`src/rtl/clock_ctrl_if.sv`:
```
// Control and status signals exchanged between the board-level logic and the
// CPU clock controller. The controller itself is the slave side.
interface clock_ctrl_if #(
   parameter int CNT_W = 24
);
   logic [CNT_W-1:0] divider;
   logic             mode;
   logic             step_btn;
   logic             halt;
   logic             slowClk;
   logic             clkRise;
   logic             clkFall;
   logic             halted;

   modport master (
      output divider, mode, step_btn, halt,
      input  slowClk, clkRise, clkFall, halted
   );

   modport slave (
      input  divider, mode, step_btn, halt,
      output slowClk, clkRise, clkFall, halted
   );
endinterface

```
`src/rtl/clock_ctrl.sv`:
```
// CPU clock controller: derives slowClk from fastClk with a programmable
// half-period. It runs free in auto mode, or advances one cycle per debounced
// pushbutton press in manual mode. halt parks the clock in its low phase.
module clock_ctrl #(
   parameter int CNT_W      = 24,
   parameter int DEB_CYCLES = 12000,
   parameter int DEB_W      = 16
) (
   input  logic         fastClk,
   input  logic         rst_n,
   clock_ctrl_if.slave  bus
);

   typedef enum logic {
      LOW  = 1'b0,
      HIGH = 1'b1
   } clkState_t;

   localparam logic [DEB_W-1:0] DEB_LAST = DEB_W'(DEB_CYCLES - 1);

   logic             btnMeta;
   logic             btnS;
   logic             btnD;
   logic             btnDQ;
   logic [DEB_W-1:0] dCnt;
   logic             stepReq;

   clkState_t        state;
   clkState_t        stateNext;
   logic [CNT_W-1:0] cnt;
   logic [CNT_W-1:0] cntNext;
   logic [CNT_W-1:0] cntInc;
   logic             modeQ;
   logic             slowReg;
   logic             riseReg;
   logic             fallReg;

   // Two-flop synchroniser bringing the raw pushbutton into the fastClk domain.
   always_ff @(posedge fastClk or negedge rst_n) begin
      // NOTE: flops use non-blocking assignments so every register samples pre-edge values.
      if (!rst_n) begin
         btnMeta <= 1'b0;
         btnS    <= 1'b0;
      end else begin
         btnMeta <= bus.step_btn;
         btnS    <= btnMeta;
      end
   end

   // Debouncer: accept a new level only after DEB_CYCLES consecutive differing samples.
   always_ff @(posedge fastClk or negedge rst_n) begin
      if (!rst_n) begin
         btnD  <= 1'b0;
         btnDQ <= 1'b0;
         dCnt  <= '0;
      end else begin
         btnDQ <= btnD;
         if (btnS == btnD) begin
            dCnt <= '0;
         end else if (dCnt == DEB_LAST) begin
            btnD <= btnS;
            dCnt <= '0;
         end else begin
            dCnt <= dCnt + DEB_W'(1);
         end
      end
   end

   // A press is the single cycle in which the debounced level rises.
   assign stepReq = btnD & ~btnDQ;

   // Phase counter saturates instead of wrapping, so a huge divider never aliases.
   assign cntInc = (cnt == '1) ? cnt : cnt + CNT_W'(1);

   // Next-state and phase-counter logic for the two-phase clock FSM.
   always_comb begin
      // NOTE: defaults are assigned first so every path drives both outputs and no latch is inferred.
      stateNext = state;
      cntNext   = cnt;
      unique case (state)
         LOW: begin
            if (bus.halt) begin
               cntNext = '0;
            end else if (bus.mode != modeQ) begin
               // A mode switch restarts the low phase from a clean count.
               cntNext = '0;
            end else if (!bus.mode) begin
               if (cnt >= bus.divider) begin
                  stateNext = HIGH;
                  cntNext   = '0;
               end else begin
                  cntNext = cntInc;
               end
            end else begin
               cntNext = '0;
               if (stepReq) begin
                  stateNext = HIGH;
               end
            end
         end
         HIGH: begin
            // The high phase always runs to completion; halt and mode are ignored here.
            if (cnt >= bus.divider) begin
               stateNext = LOW;
               cntNext   = '0;
            end else begin
               cntNext = cntInc;
            end
         end
      endcase
   end

   // State, counter and registered clock outputs with their edge strobes.
   always_ff @(posedge fastClk or negedge rst_n) begin
      if (!rst_n) begin
         state   <= LOW;
         cnt     <= '0;
         modeQ   <= 1'b0;
         slowReg <= 1'b0;
         riseReg <= 1'b0;
         fallReg <= 1'b0;
      end else begin
         state   <= stateNext;
         cnt     <= cntNext;
         modeQ   <= bus.mode;
         slowReg <= (stateNext == HIGH);
         riseReg <= (state == LOW)  && (stateNext == HIGH);
         fallReg <= (state == HIGH) && (stateNext == LOW);
      end
   end

   assign bus.slowClk = slowReg;
   assign bus.clkRise = riseReg;
   assign bus.clkFall = fallReg;
   assign bus.halted  = (state == LOW) & bus.halt;

endmodule

```
`src/flat_wrapper.sv`:
```
// flat-port wrapper written by rule: the top's interface ports become plain ports
module clock_ctrl_flat 
#(
   parameter int CNT_W      = 24,
   parameter int DEB_CYCLES = 12000,
   parameter int DEB_W      = 16
)
  (fastClk, rst_n, bus_divider, bus_mode, bus_step_btn, bus_halt, bus_slowClk, bus_clkRise, bus_clkFall, bus_halted);
  clock_ctrl_if #(.CNT_W(CNT_W)) bus_i ();
  input  logic fastClk;
  input  logic rst_n;
  input wire logic [$bits(bus_i.divider)-1:0] bus_divider;
  input wire logic [$bits(bus_i.mode)-1:0] bus_mode;
  input wire logic [$bits(bus_i.step_btn)-1:0] bus_step_btn;
  input wire logic [$bits(bus_i.halt)-1:0] bus_halt;
  output wire logic [$bits(bus_i.slowClk)-1:0] bus_slowClk;
  output wire logic [$bits(bus_i.clkRise)-1:0] bus_clkRise;
  output wire logic [$bits(bus_i.clkFall)-1:0] bus_clkFall;
  output wire logic [$bits(bus_i.halted)-1:0] bus_halted;
  assign bus_i.divider = bus_divider;
  assign bus_i.mode = bus_mode;
  assign bus_i.step_btn = bus_step_btn;
  assign bus_i.halt = bus_halt;
  assign bus_slowClk = bus_i.slowClk;
  assign bus_clkRise = bus_i.clkRise;
  assign bus_clkFall = bus_i.clkFall;
  assign bus_halted = bus_i.halted;
  clock_ctrl #(.CNT_W(CNT_W), .DEB_CYCLES(DEB_CYCLES), .DEB_W(DEB_W)) u_core (.fastClk(fastClk), .rst_n(rst_n), .bus(bus_i));
endmodule
```
`config.mk`:
```
export PLATFORM = asap7
export DESIGN_NAME = clock_ctrl_flat
export DESIGN_NICKNAME = d
export VERILOG_FILES = /design/src/rtl/clock_ctrl_if.sv /design/src/rtl/clock_ctrl.sv /design/src/flat_wrapper.sv
export SDC_FILE = /design/constraint.sdc
export NUM_CORES = 1
export LEC_CHECK = 0
export BUFFER_PORTS_ARGS = -buffer_cell BUFx2_ASAP7_75t_R
export CELL_PAD_IN_SITES_DETAIL_PLACEMENT = 1
export CELL_PAD_IN_SITES_GLOBAL_PLACEMENT = 2
export CORE_ASPECT_RATIO = 0.9
export CORE_MARGIN = 1.5
export CORE_UTILIZATION = 38
export CORNER = TC
export CTS_BUF_LIST = BUFx4_ASAP7_75t_R BUFx8_ASAP7_75t_R
export CTS_CLUSTER_SIZE = 40
export DETAILED_ROUTE_END_ITERATION = 8
export PLACE_DENSITY = 0.76
export RECOVER_POWER = 100
export SYNTH_ARGS = -nofsm -noshare
export SYNTH_HDL_FRONTEND = slang
export SYNTH_SLANG_ARGS = --single-unit
```
`constraint.sdc`:
```
# times in ps, capacitances in fF
create_clock -name fastClk -period 380 [get_ports fastClk]
set_clock_uncertainty 15 [all_clocks]
set_input_delay 38 -clock fastClk [delete_from_list [all_inputs] [get_ports fastClk]]
set_output_delay 38 -clock fastClk [all_outputs]
set_load 1 [all_outputs]
```
# == Word level (Yosys, flattened, before mapping) ==
# Cells that the tools add are included.
# word_totals
memories,0
latchBits,0
romBits,0
elab_cells,41
ram_bits,0
register_bits,48
# op_classes
magnitude_cmp,1
addsub,2
muxes,15
n_bitwise,6
n_shift,0
n_mul,0
n_eq_ne,4
n_reduce_logical,3
div_mod_pow,0
# ops
cell,n
24-bit two-way mux,5
24-bit case mux with 2 select lines,1
16-bit two-way mux,2
"24-bit by 1-bit adder with 24-bit output, second input constant",1
"24-bit equality test, second input constant",1
24-bit greater-or-equal comparator,1
"16-bit by 1-bit adder with 16-bit output, second input constant",1
"16-bit by 14-bit equality test with 1-bit output, second input constant",1
1-bit two-way mux,6
1-bit inverter,4
1-bit bitwise AND,2
1-bit logical AND,2
1-bit case mux with 2 select lines,1
2-bit AND reduction,1
1-bit equality test,1
1-bit != test,1

# == Depth between registers and ports, before layout ==
# Gate-level depths: netlist of run 1.
# depth
ltp_word,9
depth_mapped,9
mapped_depth_nobuf,7

# == Worst setup path after synthesis of run 1 ==
# Ideal clock, no wire load.
# synth_timing
path_type,register to register
startpoint,reg u_core.dCnt[0]
endpoint,reg u_core.dCnt[15]
arrival_time_ps,366.0
setup_ps,18.7
path_slack_ps,-19.7
stages_incl_launch_ff,8
path_cell_list,DFFASRHQNx1 > OR5x1 > OR5x1 > OR3x1 > OR2x2 > OR4x1 > XOR2x2 > AND2x2
# synth_between
elab_chain_cells,3
word_cells_on_any_way,4
classes_between,add/sub: 1; eq/ne: 1; mux: 2
# synth_lines
element,line,source
"start, declared",clock_ctrl.sv:25,logic [DEB_W-1:0] dCnt;
"start signal, assigned",clock_ctrl.sv:64,dCnt <= dCnt + DEB_W'(1);
16-bit by 1-bit adder with 16-bit output or 16-bit by 14-bit equality test with 1-bit output (tied branches),"clock_ctrl.sv:64, clock_ctrl.sv:60",
16-bit two-way mux (*),clock_ctrl.sv:60,end else if (dCnt == DEB_LAST) begin
16-bit two-way mux (*),clock_ctrl.sv:58,if (btnS == btnD) begin
# Every way passes the cells marked *; elsewhere a longest branch is shown, timed or not.
# A chain may end at the register's enable or synchronous reset.

# == Worst setup path after layout of run 1 ==
# layout_timing
startpoint,reg u_core.cnt[6]
endpoint,reg u_core.cnt[19]
# layout_between
elab_chain_cells,7
word_cells_on_any_way,9
classes_between,add/sub: 1; order compare: 1; eq/ne: 1; mux: 6
# layout_lines
element,line,source
"start, declared",clock_ctrl.sv:30,logic [CNT_W-1:0] cnt;
"start signal, assigned",clock_ctrl.sv:124,cnt <= cntNext;
24-bit by 1-bit adder with 24-bit output or 24-bit equality test (tied branches),clock_ctrl.sv:73,assign cntInc = (cnt == '1) ? cnt : cnt + CNT_W'(1);
24-bit two-way mux,clock_ctrl.sv:73,
24-bit two-way mux (*),"clock_ctrl.sv:88, clock_ctrl.sv:103",
24-bit two-way mux,clock_ctrl.sv:87,end else if (!bus.mode) begin
24-bit two-way mux,clock_ctrl.sv:84,end else if (bus.mode != modeQ) begin
24-bit two-way mux,clock_ctrl.sv:82,if (bus.halt) begin
24-bit case mux with 2 select lines (*),clock_ctrl.sv:80,unique case (state)
named net u_core.cntNext[19],clock_ctrl.sv:31,logic [CNT_W-1:0] cntNext;
# The timed path passes the listed nets; every way through them passes the cells marked *.

==> results of run 1 <==
where the power goes:
part	internal (mW)	leakage, nW	switching [mW]
clock network	0.0354	1.04	0.0517
registers	0.0991	7.03	0.00660
logic	0.0383	30.9	0.0377
total	0.173	39.0	0.0960
layout make-up:
type / count / area [um2]
clock buffer: 6 / 0.685
clock inverter: 2 / 0.175
fill: 726 / 55.5
inverter: 22 / 0.962
multi-input combinational: 204 / 22.0
sequential: 48 / 18.2
tap: 72 / 2.10
tie: 48 / 2.10
timing repair buffer: 67 / 5.29
worst max-delay path, delay by kind of cell, from the launching register on:
kind / cells / cell delay (ps)
XOR/XNOR: 1 / 35
AND/OR/NAND/NOR: 6 / 225
flip-flops: 1 / 78
metal layers:
layer / wire, um / vias up / global-route usage, %
M6: 0 / 0 / 0
M2: 362 / 1651 / 13.5
M4: 60 / 18 / 1.80
M1: - / 1154 / -
M5: 17 / 0 / 1.26
M3: 380 / 98 / 10.9
M7: 0 / - / 0
cell usage after synthesis (3+ instances only):
cell type	number	share of area [%]
NAND2x1	23	4.8
XNOR2x2	11	4.2
AND4x1	4	0.98
BUFx2	6	1.0
OR3x1	15	3.1
OAI21x1	9	2.5
AND3x1	27	5.7
OA211x2	5	1.4
AO21x1	7	1.5
OR5x1	5	1.4
OA21x2	7	1.7
NOR2x1	9	1.9
DFFASRHQNx1	48	44
OR4x1	11	2.7
INVx1	22	2.3
AND2x2	21	4.4
XOR2x2	17	6.5
OAI22x1	3	1.0
MAJx2	3	0.94
AO221x1	3	1.0
OR2x2	13	2.7
path summary, 6_finish.rpt:
| path | to | slack [ps] | cells after the start |
|---|---|---|---|
| min | u_core.modeQ$_DFF_PN0_ | -1 | 3 |
| max reg2reg | u_core.cnt[19]$_DFF_PN0_ | 10 | 7 |
| min reg2reg | u_core.btnS$_DFF_PN0_ | 32 | 1 |
| min in group asynchronous | u_core.modeQ$_DFF_PN0_ | -0.5 | 1 |
| max | u_core.cnt[19]$_DFF_PN0_ | 10 | 7 |
| max in group asynchronous | u_core.cnt[21]$_DFF_PN0_ | 301 | 1 |
cells by family after synthesis:
group           Yosys count  synth area share [%]
other cells               1                 0.105
compound gates           41                  12.1
flops                    48                  43.7
simple gates            132                  29.1
buf+inv                  28                  3.36
fa+ha+maj                 3                 0.944
xor+xnor                 28                  10.8
timing repair:
action | in CTS | in global routing
setup buffers | 0 | 3
setup endpoints to repair | 0 | 9
endpoints found under the hold margin | 3 | 0
hold buffers | 5 | 0
==> results_dict.tcl, run 1 <==
set metrics [dict create \
    start_util_pct 38.9 \
    finalMaxSlewViolations 0 \
    synthCells 281 \
    drive_gt1_share_pct 39.3 \
    holdWs_ps -1.35 \
    fin_crit_sh_pct 97.3 \
    grt_pass1_wl_um 1350 \
    crit_type "reg -> reg" \
    tightest_slew_ps 221 \
    final_area_um2 51.6 \
    die_width_um 14.0 \
    timing.slew.headroom_pct 30.8 \
    worstPathArrival_ps 397 \
    drv_cap 0 \
    drt-total-wl_um 820 \
    worst_slack_ps 10.3 \
    io_pins 33 \
    max_freq_mhz 2700 \
    chipHeight_um 12.9 \
    grt-ovfl-total 0 \
    num_vias 2921 \
    ant_nets 0 \
    final-hold-violation-count 2 \
    min-delay-path-class "in -> reg" \
    grt_max_degree 49 \
    numCtsBuffers 5 \
    clockBufferDepth 2 \
    synth_area_um2 41.7 \
    dp_hpwl_um 634 \
    cpMostUsedCell "OR4x1" \
    ys_types 29 \
    top_regs "u_core.cnt (24), u_core.dCnt (16)" \
    remaining_drc_errors 0 \
    async_flop_share_pct 100 \
    timing.rr.start "u_core.cnt[6]$_DFF_PN0_" \
    status "complete, but fails checks" \
    largest_reg_flops 24 \
    htree_levels 2 \
    path_max_fanout 5 \
    via_per_inst 6.23 \
    p_per_area_nw_per_um2 5210 \
    yosysSeqAreaShare_pct 43.7 \
    nets 425 \
    power_mw 0.269 \
    fin_crit_ps 370 \
    place_ws_ps 9.43 \
    cts_resized 0 \
    ys.warnings.count 1 \
    top_register "u_core.cnt" \
    drtIter0Drc 63 \
    final_cell_mix "DFFASRHQNx1 (48), TIEHIx1 (48), BUFx2 (43)" \
    worst_path_max_delay_cell "DFFASRHQNx1" \
    diodes 0 \
    crit_chain "OR4x1, OR4x1, OR4x1, OR2x2, OR3x1, XOR2x2, AND2x2" \
    rsz0062_at_grt "false" \
    cts.clk_slew.worst_paths_ps 30 \
    fin_tns_setup_ps 0 \
    cts_tree "done" \
    grt_util_all_layers_pct 5.62 \
    dpl.cell_count 453 \
    synthToLayoutAreaGrowth_pct 23.7 \
    finalSetupViolCount 0 \
    ir_worst_vdd_v 0.00194 \
    final_cell_count_no_fill 469 \
    grt_pass1_vias 2869 \
    syn-mean-instance-area_um2 0.148 \
    post-route-util_pct 48.1 \
    min_from "bus_mode" \
    num_rows 36 \
    clk_latency_ps 59 \
    end_kind "flop" \
    cts_root_buf "BUFx4" \
    startpoint_type "flop" \
    synthFlopType "DFFASRHQNx1" \
    ys_ff_latch 48 \
    placed_area_um2 50.2 \
    cts.sinks 48 \
    die-area_um2 182 \
    cp.required_ps 407 \
    post_drt_wl_per_cell_um 1.75 \
    core_um2 107 \
    port_buffers 32 \
    max_stage_delay_ps 78 \
    p_leak_nw 39.0 \
    gp_congestion 0.498 \
    drtPass1Iterations 3 \
    violations "hold timing" \
    crit_start "u_core.cnt[6]$_DFF_PN0_" \
]
No activity file was read; power rests on OpenSTA's default activity.
==> inputs of run 2 (changes only) <==
- RECOVER_POWER: 100 -> unset
==> results_dict.tcl, run 2 (synthesis gave the netlist of run 1 again) <==
set metrics [dict create \
    status "complete, but fails checks" \
    violations "hold timing" \
    synthToLayoutAreaGrowth_pct 23.9 \
    worstPathArrival_ps 397 \
    r2r_slack_ps 10 \
    drive_gt1_share_pct 39.3 \
    fin_crit_ps 370 \
    clockBufferDepth 2 \
    startpoint_type "flop" \
    ff2ff_path_depth 7 \
    cts_root_buf "BUFx4" \
    dp_hpwl_um 634 \
    power.switching_mw 0.0961 \
    r2r_end "u_core.cnt[19]$_DFF_PN0_" \
    pwr-share-seq_pct 39.2 \
    hold_path_depth 3 \
    remaining_drc_errors 0 \
    htree_levels 2 \
    chipHeight_um 12.9 \
    grt-ovfl-total 0 \
    tightest_slew_ps 221 \
    io_pins 33 \
    top_regs "u_core.cnt (24), u_core.dCnt (16)" \
    max_freq_mhz 2700 \
    cts_tree "done" \
    grt_pass1_vias 2869 \
    min_to "u_core.modeQ$_DFF_PN0_" \
    cts_resized 0 \
    port_buffers 32 \
    ir_worst_vdd_v 0.00196 \
    num_vias 2917 \
    timing.slew.headroom_pct 30.8 \
    largest_reg_flops 24 \
    nets 425 \
    final-hold-violation-count 2 \
    min-delay-path-class "in -> reg" \
    finalSetupViolCount 0 \
    start_util_pct 38.9 \
    internal_power_mw 0.174 \
    numCtsBuffers 5 \
    gp_congestion 0.498 \
    p_leak_nw 39.3 \
    grt_max_degree 49 \
    timing.rr.start "u_core.cnt[6]$_DFF_PN0_" \
    p_per_area_nw_per_um2 5220 \
    end_kind "flop" \
    path_max_fanout 5 \
    drt-total-wl_um 820 \
    die_width_um 14.0 \
    min_from "bus_mode" \
    share_comb_of_total_power_pct 28.6 \
    cp.required_ps 407 \
    crit_type "reg -> reg" \
    clkPwrFrac_pct 32.3 \
    drtIter0Drc 61 \
    finalMaxSlewViolations 0 \
    ant_nets 0 \
    num_rows 36 \
    fin_crit_sh_pct 97.3 \
    clk_latency_ps 59 \
    via_per_inst 6.22 \
    fin_tns_setup_ps 0 \
    top_register "u_core.cnt" \
    diodes 0 \
    die-area_um2 182 \
    grt_util_all_layers_pct 5.62 \
    rsz0062_at_grt "false" \
    holdWs_ps -1.35 \
    core_um2 107 \
    p_sw_share_pct 35.6 \
    drv_cap 0 \
    post_drt_wl_per_cell_um 1.75 \
    grt_pass1_wl_um 1350 \
    final_cell_mix "DFFASRHQNx1 (48), TIEHIx1 (48), BUFx2 (37)" \
    drtPass1Iterations 3 \
    cts.clk_slew.worst_paths_ps 30 \
    cts.sinks 48 \
]
## run 2: changes by cell type in the layout (fill, tap and decap cells not counted)
cell / before / now
BUFx2: 43 / 37
BUFx3: 23 / 29
## run 2: critical path, cell delays in order (launching register included)
cell	delay, ps
DFFASRHQNx1	78
OR4x1	54
OR4x1	49
OR4x1	42
OR2x2	26
OR3x1	34
XOR2x2	35
AND2x2	19
## run 2: per-stage QoR
stage | worst slack (ps) | util, % | power (mW) | cell area (um2) | std cells
3_5_place_dp | 9.43 | 46.8 | 0.182 | 50.2 | 453
5_1_grt | 1.63 | 48.2 | 0.280 | 51.6 | 469
6_report | 10.3 | 48.2 | 0.270 | 51.6 | 469
2_1_floorplan | -4.00 | - | 0.159 | 43.7 | 328
4_1_cts | 7.66 | 48.0 | 0.269 | 51.4 | 466
3_3_place_gp | 18.0 | 46.8 | 0.182 | 50.2 | 453
## run 2: repair_timing
item                       in CTS  in global routing
hold buffers                    5                  0
setup endpoints to repair       0                  9
hold endpoints to repair        3                  0
setup buffers                   0                  3
## run 2: worst max-delay path by stage
stage | startpoint | endpoint | slack [ps] | cells after the start
3_3_place_gp | u_core.cnt[6]$_DFF_PN0_ | u_core.cnt[16]$_DFF_PN0_ | 18 | 8
4_1_cts | u_core.cnt[14]$_DFF_PN0_ | u_core.cnt[13]$_DFF_PN0_ | 8 | 7
3_5_place_dp | u_core.cnt[14]$_DFF_PN0_ | u_core.cnt[23]$_DFF_PN0_ | 9 | 8
2_1_floorplan | u_core.dCnt[1]$_DFF_PN0_ | u_core.dCnt[15]$_DFF_PN0_ | -4 | 7
5_1_grt | u_core.cnt[15]$_DFF_PN0_ | u_core.cnt[19]$_DFF_PN0_ | 2 | 8
6_report | u_core.cnt[6]$_DFF_PN0_ | u_core.cnt[19]$_DFF_PN0_ | 10 | 7
## run 2: power by group through the flow
stage,clock (mW),combinational [mW],sequential [mW]
detailed placement,0,0.0731,0.109
CTS,0.0887,0.0741,0.106
floorplan,0,0.0475,0.111
global route,0.0919,0.0818,0.106
finish,0.0870,0.0771,0.106
global placement,0,0.0727,0.109
## run 2: layout make-up
| type | count | area, um2 |
|---|---|---|
| repair buffers | 67 | 5.38 |
| tie cells | 48 | 2.10 |
| flip-flops and latches | 48 | 18.2 |
| fillers | 728 | 55.4 |
| clock inverters | 2 | 0.175 |
| inverters | 22 | 0.962 |
| clock buffers | 6 | 0.685 |
| well taps | 72 | 2.10 |
| multi-input cells | 204 | 22.0 |
## run 2: per-layer routing
metal	vias to the layer above	wire length, um	share of wire (%)	track usage (%)
M7	-	0	0	0
M2	1648	361	44	13.5
M3	97	380	46	10.9
M6	0	0	0	0
M5	0	17	2.1	1.26
M4	18	60	7.3	1.80
M1	1154	-	-	-
==> inputs of run 3 (changes only) <==
- SETUP_SLACK_MARGIN: unset -> 20.0
==> results_dict.tcl, run 3 (synthesis gave the netlist of run 1 again) <==
set metrics [dict create \
    status "complete, no violations" \
    num_rows 36 \
    ff2ff_path_depth 8 \
    max_freq_mhz 2770 \
    diodes 0 \
    r2r_slack_ps 19 \
    nets 444 \
    p_per_area_nw_per_um2 5000 \
    finalSetupViolCount 0 \
    rsz0062_at_grt "true" \
    die_width_um 14.0 \
    cts_tree "done" \
    cp.required_ps 420 \
    path_max_fanout 5 \
    pwr-share-seq_pct 39.0 \
    final-hold-violation-count 0 \
    min_from "bus_halt" \
    top_layer "M5" \
    p_sw_share_pct 36.1 \
    grt-ovfl-total 0 \
    grt_max_degree 49 \
    fin_crit_ps 361 \
    top_register "u_core.cnt" \
    power_mw 0.268 \
    numCtsBuffers 5 \
    wl_m4_um 52 \
    crit_type "reg -> reg" \
    fin_crit_sh_pct 94.9 \
    drv_cap 0 \
    startpoint_type "flop" \
    worstPathArrival_ps 400 \
    num_vias 3005 \
    die-area_um2 182 \
    placed_area_um2 50.3 \
    final-seq-area_um2 18.2 \
    clk_latency_ps 59 \
    hold_path_depth 4 \
    cts.sinks 48 \
    min-delay-path-class "in -> reg" \
    wl_m2_um 367 \
    top_regs "u_core.cnt (24), u_core.dCnt (16)" \
    worst_path_max_delay_cell "DFFASRHQNx1" \
    power.switching_mw 0.0967 \
    final_area_um2 53.6 \
    drtIter0Drc 36 \
    ir_worst_vdd_v 0.00328 \
    max_stage_delay_ps 65 \
    ant_nets 0 \
    dp_hpwl_um 636 \
    cts.clk_slew.worst_paths_ps 28 \
    post_drt_wl_per_cell_um 1.74 \
    gp_congestion 0.499 \
    grt_util_all_layers_pct 5.84 \
    tightest_slew_ps 214 \
    htree_levels 2 \
    chipHeight_um 12.9 \
    final_cell_mix "DFFASRHQNx1 (48), TIEHIx1 (48), BUFx3 (44)" \
    finalMaxSlewViolations 0 \
    timing.slew.headroom_pct 33.1 \
    grt_pass1_wl_um 1390 \
    io_pins 33 \
    clockBufferDepth 2 \
    p_leak_nw 43.6 \
    drt-total-wl_um 846 \
    internal_power_mw 0.171 \
    multi_input_area_um2 22.5 \
    via_per_inst 6.17 \
    drive_gt1_share_pct 42.4 \
    synthToLayoutAreaGrowth_pct 28.5 \
    crit_chain "XNOR2x2, OR5x1, NOR3x1, AND5x1, AOI211x1, BUFx3, OA21x2, OA211x2" \
    timing.rr.start "u_core.cnt[14]$_DFF_PN0_" \
    share_comb_of_total_power_pct 33.0 \
    path_delay_family "simple AND/OR/NAND/NOR gates" \
    end_kind "flop" \
    dr_wl_m3_um 409 \
    start_util_pct 38.9 \
    clkPwrFrac_pct 28.0 \
    port_buffers 32 \
    cts_root_buf "BUFx4" \
    remaining_drc_errors 0 \
    core_um2 107 \
    fill_cells 760 \
    min_to "u_core.bus.clkRise$_DFF_PN0_" \
    drtPass1Iterations 3 \
    r2r_end "u_core.cnt[4]$_DFF_PN0_" \
    path_buf_inv 1 \
    grt_pass1_vias 2885 \
    largest_reg_flops 24 \
]
## run 3: cell count changes in the layout (fill, tap and decap cells not counted), sizes merged
cell	change
BUF	+17
OA21	+1
## run 3: worst max-delay path by stage
stage	from	endpoint	slack, ps	cells past startpoint
floorplan	u_core.dCnt[1]$_DFF_PN0_	u_core.dCnt[15]$_DFF_PN0_	-4	7
global placement	u_core.cnt[7]$_DFF_PN0_	u_core.cnt[19]$_DFF_PN0_	12	7
detailed placement	u_core.cnt[7]$_DFF_PN0_	u_core.cnt[19]$_DFF_PN0_	7	7
CTS	u_core.cnt[7]$_DFF_PN0_	u_core.cnt[18]$_DFF_PN0_	18	9
global route	u_core.cnt[7]$_DFF_PN0_	u_core.cnt[18]$_DFF_PN0_	9	9
finish	u_core.cnt[14]$_DFF_PN0_	u_core.cnt[4]$_DFF_PN0_	19	8
## run 3: what timing repair did
| action | in CTS | in global routing |
|---|---|---|
| pin swaps | 3 | 8 |
| cloned | 1 | 0 |
| hold endpoints to repair | 3 | 1 |
| endpoints found under the setup margin | 11 | 21 |
| hold buffers | 5 | 1 |
| gates resized for setup | 0 | 7 |
| setup buffers | 10 | 8 |
## run 3: metal layers
layer  vias up  global-route usage, %
M1        1193                      -
M2        1705                   13.8
M3          88                   11.6
M4          19                   1.80
M5           0                   1.33
M6           0                      0
M7           -                      0
## run 3: power groups by stage
stage               registers [mW]  clock network, mW  logic (mW)
floorplan                    0.111                  0      0.0475
global placement             0.109                  0      0.0724
detailed placement           0.109                  0      0.0727
CTS                          0.105             0.0767      0.0833
global route                 0.105             0.0806      0.0931
finish                       0.104             0.0749      0.0883
## run 3: layout make-up
type | count | share of cell area (%)
clock buffers | 5 | 0.952
clock inverters | 2 | 0.272
inverters | 22 | 1.80
multi-input cells | 205 | 42.0
flip-flops and latches | 48 | 34.0
well taps | 72 | 3.92
tie cells | 48 | 3.92
repair buffers | 85 | 13.2
## run 3: metrics by stage
step / cells / hold slack [ps] / TNS, ps / util (%) / setup WS, ps
floorplan: 328 / 1.84 / -4.00 / - / -4.00
CTS: 478 / 0.831 / 0 / 49.0 / 18.5
global route: 487 / 1.10 / 0 / 50.0 / 9.41
finish: 487 / 1.23 / 0 / 50.0 / 19.2
global placement: 455 / 28.6 / 0 / 47.0 / 11.8
detailed placement: 455 / 28.6 / 0 / 47.0 / 6.77
## run 3: worst min-delay path, stage by stage
cell	delay [ps]
BUFx2	15
INVx1	8
AND3x1	15
OA21x2	17
